===== config.mk =====
export PLATFORM = ihp-sg13g2
export DESIGN_NAME = decode_ea_sequencer
export DESIGN_NICKNAME = d
export VERILOG_FILES = /design/src/rtl/decode_ea_sequencer.sv
export SDC_FILE = /design/constraint.sdc
export NUM_CORES = 1
export LEC_CHECK = 0
export BUFFER_PORTS_ARGS = -buffer_cell sg13g2_buf_2
export CAP_MARGIN = 20
export CORE_AREA = 17 17 145 148
export CTS_CLUSTER_SIZE = 5
export DETAILED_ROUTE_END_ITERATION = 8
export DIE_AREA = 0 0 162 165
export SETUP_SLACK_MARGIN = 0.02
export SLEW_MARGIN = 10
export SYNTH_ARGS = -nofsm -noshare
export SYNTH_HDL_FRONTEND = slang
export SYNTH_SLANG_ARGS = --single-unit
export TNS_END_PERCENT = 5

===== constraint.sdc =====
create_clock -name clock -period 1.4 [get_ports clock]
set_clock_uncertainty 0.2 [all_clocks]
set_input_delay 0.28 -clock clock [delete_from_list [all_inputs] [get_ports clock]]
set_output_delay 0.28 -clock clock [all_outputs]
set_load 0.1 [all_outputs]

===== src/rtl/decode_ea_sequencer.sv =====
// Effective-address byte sequencer: parses ModR/M, optional SIB and displacement
// bytes from the prefetch stream and hands one decoded EA record to address generation.
module decode_ea_sequencer #(
   parameter int DISP_WIDTH = 32
) (
   input  logic                  clock,
   input  logic                  reset_n,
   input  logic                  start,
   input  logic                  abort,
   input  logic                  byte_valid,
   input  logic [7:0]            byte_data,
   output logic                  byte_ready,
   output logic                  busy,
   output logic                  ea_valid,
   input  logic                  ea_ready,
   output logic [1:0]            ea_mod,
   output logic [2:0]            ea_reg,
   output logic [2:0]            ea_rm,
   output logic                  ea_sib_present,
   output logic [1:0]            ea_scale,
   output logic                  ea_index_used,
   output logic [2:0]            ea_index,
   output logic                  ea_base_used,
   output logic [2:0]            ea_base,
   output logic [DISP_WIDTH-1:0] ea_disp,
   output logic [2:0]            ea_disp_bytes,
   output logic                  ea_undefined
);

   localparam logic [2:0] S_IDLE  = 3'd0;
   localparam logic [2:0] S_MODRM = 3'd1;
   localparam logic [2:0] S_SIB   = 3'd2;
   localparam logic [2:0] S_DISP  = 3'd3;
   localparam logic [2:0] S_DONE  = 3'd4;

   logic [2:0]            state_q, state_d;
   logic [2:0]            cnt_q, cnt_d;
   logic [1:0]            mod_q, mod_d;
   logic [2:0]            reg_q, reg_d;
   logic [2:0]            rm_q, rm_d;
   logic                  sib_present_q, sib_present_d;
   logic [1:0]            scale_q, scale_d;
   logic                  index_used_q, index_used_d;
   logic [2:0]            index_q, index_d;
   logic                  base_used_q, base_used_d;
   logic [2:0]            base_q, base_d;
   logic [DISP_WIDTH-1:0] disp_q, disp_d;
   logic [2:0]            disp_bytes_q, disp_bytes_d;
   logic                  undefined_q, undefined_d;
   logic                  hs;
   logic                  clear_rec;

   always_comb begin
      state_d       = state_q;
      cnt_d         = cnt_q;
      mod_d         = mod_q;
      reg_d         = reg_q;
      rm_d          = rm_q;
      sib_present_d = sib_present_q;
      scale_d       = scale_q;
      index_used_d  = index_used_q;
      index_d       = index_q;
      base_used_d   = base_used_q;
      base_d        = base_q;
      disp_d        = disp_q;
      disp_bytes_d  = disp_bytes_q;
      undefined_d   = undefined_q;
      clear_rec     = 1'b0;
      byte_ready    = ((state_q == S_MODRM) || (state_q == S_SIB) || (state_q == S_DISP)) && !abort;
      hs            = byte_valid && byte_ready;

      case (state_q)
         S_IDLE: begin
            if (start) begin
               state_d   = S_MODRM;
               clear_rec = 1'b1;
            end
         end
         S_MODRM: begin
            if (hs) begin
               mod_d       = byte_data[7:6];
               reg_d       = byte_data[5:3];
               rm_d        = byte_data[2:0];
               base_d      = byte_data[2:0];
               base_used_d = 1'b1;
               if (byte_data[7:6] == 2'b11) begin
                  base_used_d = 1'b0;
                  state_d     = S_DONE;
               end else if (byte_data[2:0] == 3'b100) begin
                  state_d = S_SIB;
               end else if (byte_data[7:6] == 2'b00 && byte_data[2:0] == 3'b101) begin
                  // disp32-only addressing: no base register
                  base_used_d  = 1'b0;
                  disp_bytes_d = 3'd4;
                  state_d      = S_DISP;
               end else if (byte_data[7:6] == 2'b01) begin
                  disp_bytes_d = 3'd1;
                  state_d      = S_DISP;
               end else if (byte_data[7:6] == 2'b10) begin
                  disp_bytes_d = 3'd4;
                  state_d      = S_DISP;
               end else begin
                  state_d = S_DONE;
               end
            end
         end
         S_SIB: begin
            if (hs) begin
               sib_present_d = 1'b1;
               scale_d       = byte_data[7:6];
               index_d       = byte_data[5:3];
               base_d        = byte_data[2:0];
               index_used_d  = (byte_data[5:3] != 3'b100);
               undefined_d   = (byte_data[5:3] == 3'b100) && (byte_data[7:6] != 2'b00);
               base_used_d   = 1'b1;
               case (mod_q)
                  2'b00: begin
                     if (byte_data[2:0] == 3'b101) begin
                        base_used_d  = 1'b0;
                        disp_bytes_d = 3'd4;
                        state_d      = S_DISP;
                     end else begin
                        state_d = S_DONE;
                     end
                  end
                  2'b01: begin
                     disp_bytes_d = 3'd1;
                     state_d      = S_DISP;
                  end
                  default: begin
                     disp_bytes_d = 3'd4;
                     state_d      = S_DISP;
                  end
               endcase
            end
         end
         S_DISP: begin
            if (hs) begin
               if (disp_bytes_q == 3'd1)
                  disp_d = {{(DISP_WIDTH-8){byte_data[7]}}, byte_data};
               else
                  disp_d[{cnt_q[1:0], 3'b000} +: 8] = byte_data;
               cnt_d = cnt_q + 3'd1;
               if (cnt_d == disp_bytes_q)
                  state_d = S_DONE;
            end
         end
         S_DONE: begin
            if (ea_ready) begin
               if (start) begin
                  state_d   = S_MODRM;
                  clear_rec = 1'b1;
               end else begin
                  state_d = S_IDLE;
               end
            end
         end
         default: state_d = S_IDLE;
      endcase

      // flush wins over everything, including a record being accepted
      if (abort) begin
         state_d   = S_IDLE;
         clear_rec = 1'b1;
      end

      if (clear_rec) begin
         cnt_d         = 3'd0;
         mod_d         = 2'd0;
         reg_d         = 3'd0;
         rm_d          = 3'd0;
         sib_present_d = 1'b0;
         scale_d       = 2'd0;
         index_used_d  = 1'b0;
         index_d       = 3'd0;
         base_used_d   = 1'b0;
         base_d        = 3'd0;
         disp_d        = '0;
         disp_bytes_d  = 3'd0;
         undefined_d   = 1'b0;
      end
   end

   always_ff @(posedge clock or negedge reset_n) begin
      if (!reset_n) begin
         state_q       <= S_IDLE;
         cnt_q         <= 3'd0;
         mod_q         <= 2'd0;
         reg_q         <= 3'd0;
         rm_q          <= 3'd0;
         sib_present_q <= 1'b0;
         scale_q       <= 2'd0;
         index_used_q  <= 1'b0;
         index_q       <= 3'd0;
         base_used_q   <= 1'b0;
         base_q        <= 3'd0;
         disp_q        <= '0;
         disp_bytes_q  <= 3'd0;
         undefined_q   <= 1'b0;
      end else begin
         state_q       <= state_d;
         cnt_q         <= cnt_d;
         mod_q         <= mod_d;
         reg_q         <= reg_d;
         rm_q          <= rm_d;
         sib_present_q <= sib_present_d;
         scale_q       <= scale_d;
         index_used_q  <= index_used_d;
         index_q       <= index_d;
         base_used_q   <= base_used_d;
         base_q        <= base_d;
         disp_q        <= disp_d;
         disp_bytes_q  <= disp_bytes_d;
         undefined_q   <= undefined_d;
      end
   end

   assign busy           = (state_q != S_IDLE);
   assign ea_valid       = (state_q == S_DONE);
   assign ea_mod         = mod_q;
   assign ea_reg         = reg_q;
   assign ea_rm          = rm_q;
   assign ea_sib_present = sib_present_q;
   assign ea_scale       = scale_q;
   assign ea_index_used  = index_used_q;
   assign ea_index       = index_q;
   assign ea_base_used   = base_used_q;
   assign ea_base        = base_q;
   assign ea_disp        = disp_q;
   assign ea_disp_bytes  = disp_bytes_q;
   assign ea_undefined   = undefined_q;

endmodule


==> impl_metrics.ini, run 1 <==
[outcome]
run_status = complete, but fails checks
failed_checks = fanout limit, setup timing

[cts]
htree_levels = 4
cts_tree = done
clock_latency_ns = 0.33
numCtsBuffers = 17
clock_path_buffers = 2
cts_num_sinks = 60
clockRootBuffer = buf_4
path_clk_slew_ns = 0.03

[placement]
place_congestion = 0.479
placed_cells = 441
dp_hpwl_mm = 9.99
portBuffers = 70

[sta]
hold_violations = 0
slew_headroom = 0.888
slew_viol_final = 0
setup-tns-final_ns = -0.0509
setup_violations = 4
min_period_ns = 1.43
tightest_slew_ns = 0.281
rsz0062_at_grt = yes
fin_ws_ns = -0.0254
fin_crit_sh = 1.02
fmax_mhz = 702
drv_fanout = 1

[worst_setup_path]
reg2reg_from = state_q[2]
start_kind = flop
rr_endpoint = ea_disp[29]
crit_fanout = 4
path_cells = buf_8 > nor2_2 > nor2b_2 > buf_16
setup.worst_path.class = reg2out
critPathRequiredTime_ns = 0.92
r2r_setup_slack_ns = -0.01
end_kind = output pin
max_stage_delay_ns = 0.20
reg2reg_depth = 7
crit_slowest_cell = dfrbpq_2
critPathArrivalTime_ns = 0.95

[global_routing]
grt_max_degree = 17
overflow = 0
grt.total_usage = 0.0686
grt_pass1_wl_mm = 20.3
grt_antenna_before_repair = 0
grt_pass1_vias = 3019

[yosys]
synth_cell_types = 33
yosys_register_bits = 60
synth_area_leaders = dfrbpq_1 52%, nand2_1 4.2%, nor2b_1 4.2%
yosysWarnings = 1
synth_nets = 347
netlist_area_mm2 = 0.00564
synth_most_common_cell = dfrbpq_1
yosysSeqAreaShare = 0.521
synthFlopType = dfrbpq_1
synth_top_area_cell = dfrbpq_1
synth_common_cells = 60 x dfrbpq_1, 33 x nand2_1, 26 x nor2b_1
synth.top_cell.area_share = 0.521
avgSynthCellArea_um2 = 16.9
synth_cells = 333

[floorplan]
tap_cells = 0
die_h_um = 165
dieArea_mm2 = 0.0267
std_cell_rows = 34
core_mm2 = 0.0164
boundaryPins = 72
die_w_um = 162
start_util = 0.344

[routing]
drc = 0
route.final.wire_length_mm = 13.2
drtAntennaViolNets = 0
drtPass1Iterations = 4
drt_first_iter_violations = 150
vias = 2902
routedWlPerCell_um = 26.9
viasPerCell = 5.93

[run]
maxCapViolCount = 0

[worst_hold_path]
min_from = byte_data[4]
hold_depth = 3
min_path_type = in2reg
min_to = ea_index[1]

[power_and_ir_drop]
internal_power_w = 0.00394
ir_worst_vdd_mv = 15.8
p_sw_w = 0.00141
comb_power_share = 0.253
leakagePower_nw = 603
power_density_mw_per_mm2 = 709
switching_share = 0.263
clkPwrFrac = 0.275
pwr-share-seq = 0.472

[final_layout]
largest_reg_flops = 32
drive_above_1_share = 0.301
area_growth_pct = 33.9
nets = 491
fill_cells = 976
multiInputGateArea_mm2 = 0.00248
num_antenna_cells = 0
ff_latch_area_mm2 = 0.00295
final_cells = 489
-- layout by cell type (no fill, tap or decap), types with 3 or more instances in the layout --
cell	instances
and2_1	12
nor3_1	13
nor2b_1	23
dfrbpq_2	6
nor2_1	12
a22oi_1	3
o21ai_1	23
nor2b_2	4
nand3_1	13
inv_1	12
dfrbpq_1	54
nor3_2	4
buf_4	13
buf_8	27
nor2_2	4
or2_1	6
a221oi_1	16
nand2b_1	14
mux2_1	12
nand2_1	33
nor4_2	6
buf_2	80
buf_1	53
a21oi_1	23
nand3b_1	3
dlygate4sd3_1	4
-- what timing repair did --
action / 4_1_cts / 5_1_grt
pin swaps: 7 / 4
hold endpoints to repair: 3 / 1
hold buffers: 3 / 1
endpoints found under the setup margin: 5 / 51
setup buffers: 13 / 1
gates resized for setup: 12 / 18
-- through the flow --
| stage | area (um2) | total power [W] | setup WS, ns | util | hold slack [ns] |
|---|---|---|---|---|---|
| floorplan | 5690 | 0.00335 | -0.0427 | - | 0.117 |
| global placement | 6730 | 0.00372 | -0.0576 | 0.410 | 0.0730 |
| detailed placement | 6730 | 0.00373 | -0.0729 | 0.410 | 0.0818 |
| CTS | 7440 | 0.00532 | -0.0285 | 0.453 | 0.00133 |
| global route | 7550 | 0.00555 | -0.0882 | 0.460 | 0.0217 |
| finish | 7550 | 0.00535 | -0.0254 | 0.460 | 0.0173 |
-- per-layer routing --
| layer | track usage | vias up | routed length [um] |
|---|---|---|---|
| Metal5 | 0 | - | 0 |
| Metal3 | 0.108 | 46 | 5900 |
| Metal1 | - | 1500 | - |
| Metal2 | 0.175 | 1356 | 7090 |
| Metal4 | 0 | 0 | 179 |
-- logic make-up (layout without fill, tap and decap cells) --
group,after synthesis,in the layout,share of synthesized area
AND/OR/NAND/NOR,154,154,0.251
AO/OA/AOI/OAI,68,68,0.128
flip-flops,60,60,0.521
buffers and inverters,34,190,0.0492
multiplexers,12,12,0.0386
XOR/XNOR,4,4,0.0103
other,1,1,0.00129
-- power by group through the flow --
stage / Clock, W / Sequential (W) / Combinational, W
2_1_floorplan: 0 / 0.00277 / 0.000577
3_3_place_gp: 0 / 0.00254 / 0.00118
3_5_place_dp: 0 / 0.00254 / 0.00119
4_1_cts: 0.00150 / 0.00252 / 0.00130
5_1_grt: 0.00157 / 0.00254 / 0.00144
6_report: 0.00147 / 0.00252 / 0.00135
-- worst max-delay path, delay by kind of cell, from the launching register on --
| family | cells | cell delay [ns] |
|---|---|---|
| AND/OR/NAND/NOR | 2 | 0.22 |
| flip-flops | 1 | 0.20 |
| buffers and inverters | 2 | 0.20 |
-- worst max-delay path by stage --
| stage | start | end | slack (ns) | cells past startpoint |
|---|---|---|---|---|
| 5_1_grt | state_q[1] | byte_ready | -0.09 | 5 |
| 3_3_place_gp | byte_valid | ea_disp_bytes[2] | -0.06 | 7 |
| 2_1_floorplan | abort | state_q[2] | -0.04 | 6 |
| 6_report | state_q[2] | byte_ready | -0.03 | 4 |
| 3_5_place_dp | byte_valid | ea_disp_bytes[2] | -0.07 | 7 |
| 4_1_cts | state_q[1] | byte_ready | -0.03 | 5 |
-- cell type report --
class                   count  share of cell area
clock inverters             4             0.00288
multi-input cells         238               0.329
flip-flops and latches     60               0.391
tie cells                   1            0.000961
repair buffers            151               0.210
inverters                   8             0.00577
clock buffers              27              0.0615
No activity file was read; power rests on OpenSTA's default activity.
==> inputs of run 2 (changes only) <==
--- a/config.mk
+++ b/config.mk
@@ -11,7 +11,6 @@
 export CTS_CLUSTER_SIZE = 5
 export DETAILED_ROUTE_END_ITERATION = 8
 export DIE_AREA = 0 0 162 165
-export SETUP_SLACK_MARGIN = 0.02
 export SLEW_MARGIN = 10
 export SYNTH_ARGS = -nofsm -noshare
 export SYNTH_HDL_FRONTEND = slang
==> impl_metrics.ini, run 2 (synthesis results as in run 1) <==
[outcome]
run_status = complete, but fails checks
failed_checks = fanout limit, setup timing

[worst_setup_path]
path_cells = buf_8 > nor2_2 > buf_4 > nor2b_2 > buf_2 > buf_16
rr_endpoint = state_q[2]
worstSetupStartpoint = state_q[1]
setup.worst_path.class = reg2out
critPathArrivalTime_ns = 1.01
reg2reg_depth = 11
crit_slowest_cell = dfrbpq_2
crit_fanout = 5
end_kind = output pin
start_kind = flop
reg2reg_from = state_q[2]
critPathRequiredTime_ns = 0.92
max_stage_delay_ns = 0.19
r2r_setup_slack_ns = -0.04
critPathBufInv = 4
crit_family = buffers and inverters

[sta]
hold_violations = 0
slew_viol_final = 0
fin_ws_ns = -0.0854
fmax_mhz = 673
setup_violations = 5
tightest_slew_ns = 0.251
drv_fanout = 1
whs_ns = 0.0382
slew_headroom = 0.900
fin_crit_sh = 1.06
min_period_ns = 1.49
setup-tns-final_ns = -0.260
rsz0062_at_grt = yes

[final_layout]
drive_above_1_share = 0.297
final_common_cell = buf_2
finish.utilization = 0.463
final_cell_area_mm2 = 0.00759
nets = 500
area_growth_pct = 34.7
num_antenna_cells = 0
final_cell_mix = 89 x buf_2, 60 x buf_1, 55 x dfrbpq_1
largest_reg_flops = 32

[global_routing]
grt.total_usage = 0.0690
grt_max_degree = 17
overflow = 0
grt_pass1_vias = 3039
grt_antenna_before_repair = 0
grt_pass1_wl_mm = 20.3

[cts]
clockRootBuffer = buf_4
htree_levels = 4
path_clk_slew_ns = 0.03
numCtsBuffers = 17
cts_tree = done
clock_path_buffers = 2
clock_latency_ns = 0.33
cts_num_sinks = 60

[routing]
drt_first_iter_violations = 184
vias = 2915
drtPass1Iterations = 4
route.final.wire_length_mm = 13.5
drc = 0
routedWlPerCell_um = 27.0
viasPerCell = 5.84
drtAntennaViolNets = 0

[floorplan]
die_h_um = 165
core_mm2 = 0.0164
std_cell_rows = 34
start_util = 0.344
die_w_um = 162
tap_cells = 0
dieArea_mm2 = 0.0267
boundaryPins = 72

[power_and_ir_drop]
power_density_mw_per_mm2 = 713
ir_worst_vdd_mv = 9.78
leakagePower_nw = 597

[worst_hold_path]
hold_depth = 3
min_to = ea_disp[28]
min_from = byte_data[4]
min_path_type = in2reg

[run]
maxCapViolCount = 0

[placement]
portBuffers = 70
place_congestion = 0.481
placedInstanceArea_mm2 = 0.00680
dp_hpwl_mm = 10.1
pre_cts_slack_ns = -0.0966
run 2: worst max path at each step:
stage,to,slack [ns],cells after the start
6_report,byte_ready,-0.09,6
5_1_grt,byte_ready,-0.16,6
4_1_cts,byte_ready,-0.05,4
3_5_place_dp,ea_disp_bytes[0],-0.1,7
3_3_place_gp,state_q[2],-0.05,7
2_1_floorplan,state_q[2],-0.09,6
run 2: what timing repair did:
action | in CTS | in global routing
setup buffers | 10 | 5
hold buffers | 2 | 1
endpoints found under the setup margin | 3 | 47
gates resized for setup | 10 | 14
endpoints found under the hold margin | 2 | 1
pin swaps | 4 | 4
run 2: worst reg2reg max path: stages (launching register included):
cell and delay (ns):
dfrbpq_2 0.21, buf_8 0.08, nor2_2 0.06, nor2b_2 0.11, buf_1 0.07, buf_2 0.07, buf_2 0.07, buf_1 0.06
buf_1 0.07, o21ai_1 0.07, a221oi_1 0.12, mux2_1 0.13
run 2: per-layer routing:
metal,vias up,wire length (um),track usage,part of all wire
Metal4,0,303,0,0.023
Metal3,54,5940,0.108,0.44
Metal5,-,0,0,0
Metal2,1342,7230,0.177,0.54
Metal1,1519,-,-,-
run 2: per-stage QoR:
step / instances / power [W]
global route: 499 / 0.00561
CTS: 493 / 0.00535
global placement: 449 / 0.00374
detailed placement: 449 / 0.00376
floorplan: 333 / 0.00334
finish: 499 / 0.00541
run 2: where the power goes:
part	total, W	switching, W	internal, W
Sequential	0.00253	0.0000628	0.00246
Combinational	0.00139	0.000835	0.000557
Clock	0.00149	0.000533	0.000956
run 2: layout make-up:
type | count | area (um2)
Timing Repair Buffer | 160 | 1630
Inverter | 8 | 43.5
Tie cell | 1 | 7.26
Multi-Input combinational cell | 238 | 2470
Clock buffer | 28 | 472
Sequential cell | 60 | 2950
Fill cell | 996 | 8820
Clock inverter | 4 | 21.8
==> inputs of run 3 (changes only) <==
==> constraint.sdc (replaced) <==
create_clock -name clock -period 1.86 [get_ports clock]
set_clock_uncertainty 0.2 [all_clocks]
set_input_delay 0.372 -clock clock [delete_from_list [all_inputs] [get_ports clock]]
set_output_delay 0.372 -clock clock [all_outputs]
set_load 0.1 [all_outputs]
==> impl_metrics.ini, run 3 (synthesis results as in run 1) <==
[worst_setup_path]
critPathBufInv = 2
r2r_setup_slack_ns = 0.29
crit_family = buffers and inverters
reg2reg_depth = 7
rr_endpoint = ea_base[0]
start_kind = flop
max_stage_delay_ns = 0.22
critPathRequiredTime_ns = 1.29
crit_fanout = 8
reg2reg_from = state_q[2]
critPathArrivalTime_ns = 1.13
crit_slowest_cell = dfrbpq_1
setup.worst_path.class = reg2out
path_cells = buf_2 > nor2_2 > nor2b_2 > buf_4
end_kind = output pin

[sta]
hold_violations = 0
fin_crit_sh = 0.917
fin_ws_ns = 0.154
setup_violations = 0
slew_viol_final = 0
rsz0062_at_grt = no
tightest_slew_ns = 0.303
fmax_mhz = 586
min_period_ns = 1.71
slew_headroom = 0.879
setup-tns-final_ns = 0
whs_ns = 0.0586
drv_fanout = 1

[cts]
numCtsBuffers = 17
path_clk_slew_ns = 0.03
cts_num_sinks = 60
htree_levels = 4
cts_tree = done
clock_path_buffers = 2
clockRootBuffer = buf_4
postCtsSetupBuffers = 0
clock_latency_ns = 0.33

[final_layout]
finish.utilization = 0.416
num_antenna_cells = 0
area_growth_pct = 21.2
nets = 455
final_cell_mix = 72 x buf_2, 60 x dfrbpq_1, 39 x buf_1
largest_reg_flops = 32
final_cells = 443
drive_above_1_share = 0.235
final_common_cell = buf_2

[outcome]
failed_checks = fanout limit
run_status = complete, but fails checks

[global_routing]
grt_max_degree = 17
grt.total_usage = 0.0664
grt_pass1_vias = 2909
overflow = 0
grt_antenna_before_repair = 0
grt_pass1_wl_mm = 19.6

[routing]
drtPass1Iterations = 4
wl_metal4_um = 355
dr.max_layer_used = Metal4
route.final.wire_length_mm = 12.6
drtAntennaViolNets = 0
drc = 0
routed-wl-metal3_mm = 5.71
drt_first_iter_violations = 178
wl_metal2_mm = 6.54
viasPerCell = 6.23
vias = 2760
routedWlPerCell_um = 28.5

[floorplan]
std_cell_rows = 34
start_util = 0.344
die_w_um = 162
die_h_um = 165
boundaryPins = 72
tap_cells = 0
core_mm2 = 0.0164
dieArea_mm2 = 0.0267

[placement]
dp_hpwl_mm = 9.72
placed_cells = 422
portBuffers = 70
place_congestion = 0.478
pre_cts_slack_ns = 0.142

[worst_hold_path]
min_path_type = in2async

[power_and_ir_drop]
power_density_mw_per_mm2 = 545
ir_worst_vdd_mv = 5.50
leakagePower_nw = 634

[run]
maxCapViolCount = 0
==> run 3: through the flow <==
| step | power (W) | instance area [um2] |
|---|---|---|
| 5_1_grt | 0.00387 | 6830 |
| 6_report | 0.00372 | 6830 |
| 3_5_place_dp | 0.00271 | 6400 |
| 2_1_floorplan | 0.00251 | 5640 |
| 3_3_place_gp | 0.00270 | 6400 |
| 4_1_cts | 0.00374 | 6820 |
==> run 3: how the worst max path moves through the flow <==
stage / from / end / slack (ns) / depth (start not counted)
final: state_q[2] / byte_ready / 0.15 / 4
after global routing: state_q[2] / byte_ready / 0.06 / 4
after CTS: state_q[0] / ea_valid / 0.04 / 3
after detailed placement: byte_valid / ea_disp[6] / 0.14 / 8
after global placement: byte_valid / ea_disp[5] / 0.18 / 8
after floorplan: abort / state_q[2] / 0.23 / 6
==> run 3: routing by layer <==
| layer | vias to the layer above | track usage |
|---|---|---|
| Metal5 | - | 0 |
| Metal4 | 0 | 0.000350 |
| Metal3 | 52 | 0.106 |
| Metal2 | 1283 | 0.167 |
| Metal1 | 1425 | - |
==> run 3: power by group <==
| group | switching [W] | internal [W] |
|---|---|---|
| registers | 0.0000507 | 0.00185 |
| clock network | 0.000374 | 0.000653 |
| logic | 0.000560 | 0.000233 |
| total | 0.000984 | 0.00274 |
==> run 3: layout make-up <==
cell class / count / area [um2]
tie: 1 / 7.26
inverter: 8 / 43.5
multi-input combinational: 238 / 2420
clock inverter: 4 / 21.8
clock buffer: 17 / 392
fill: 1019 / 9580
timing repair buffer: 115 / 1000
sequential: 60 / 2940
==> run 3: timing repair <==
action,in CTS,in global routing
endpoints found under the hold margin,0,0
hold buffers,0,0
gates resized for setup,0,3
endpoints found under the setup margin,0,3
==> run 3: worst reg2reg max path: stages (launching register included) <==
cell	delay (ns)
dfrbpq_1	0.24
buf_2	0.15
nor2b_1	0.16
nor4_2	0.08
nor2_1	0.26
buf_1	0.16
nand2_1	0.07
o21ai_1	0.12
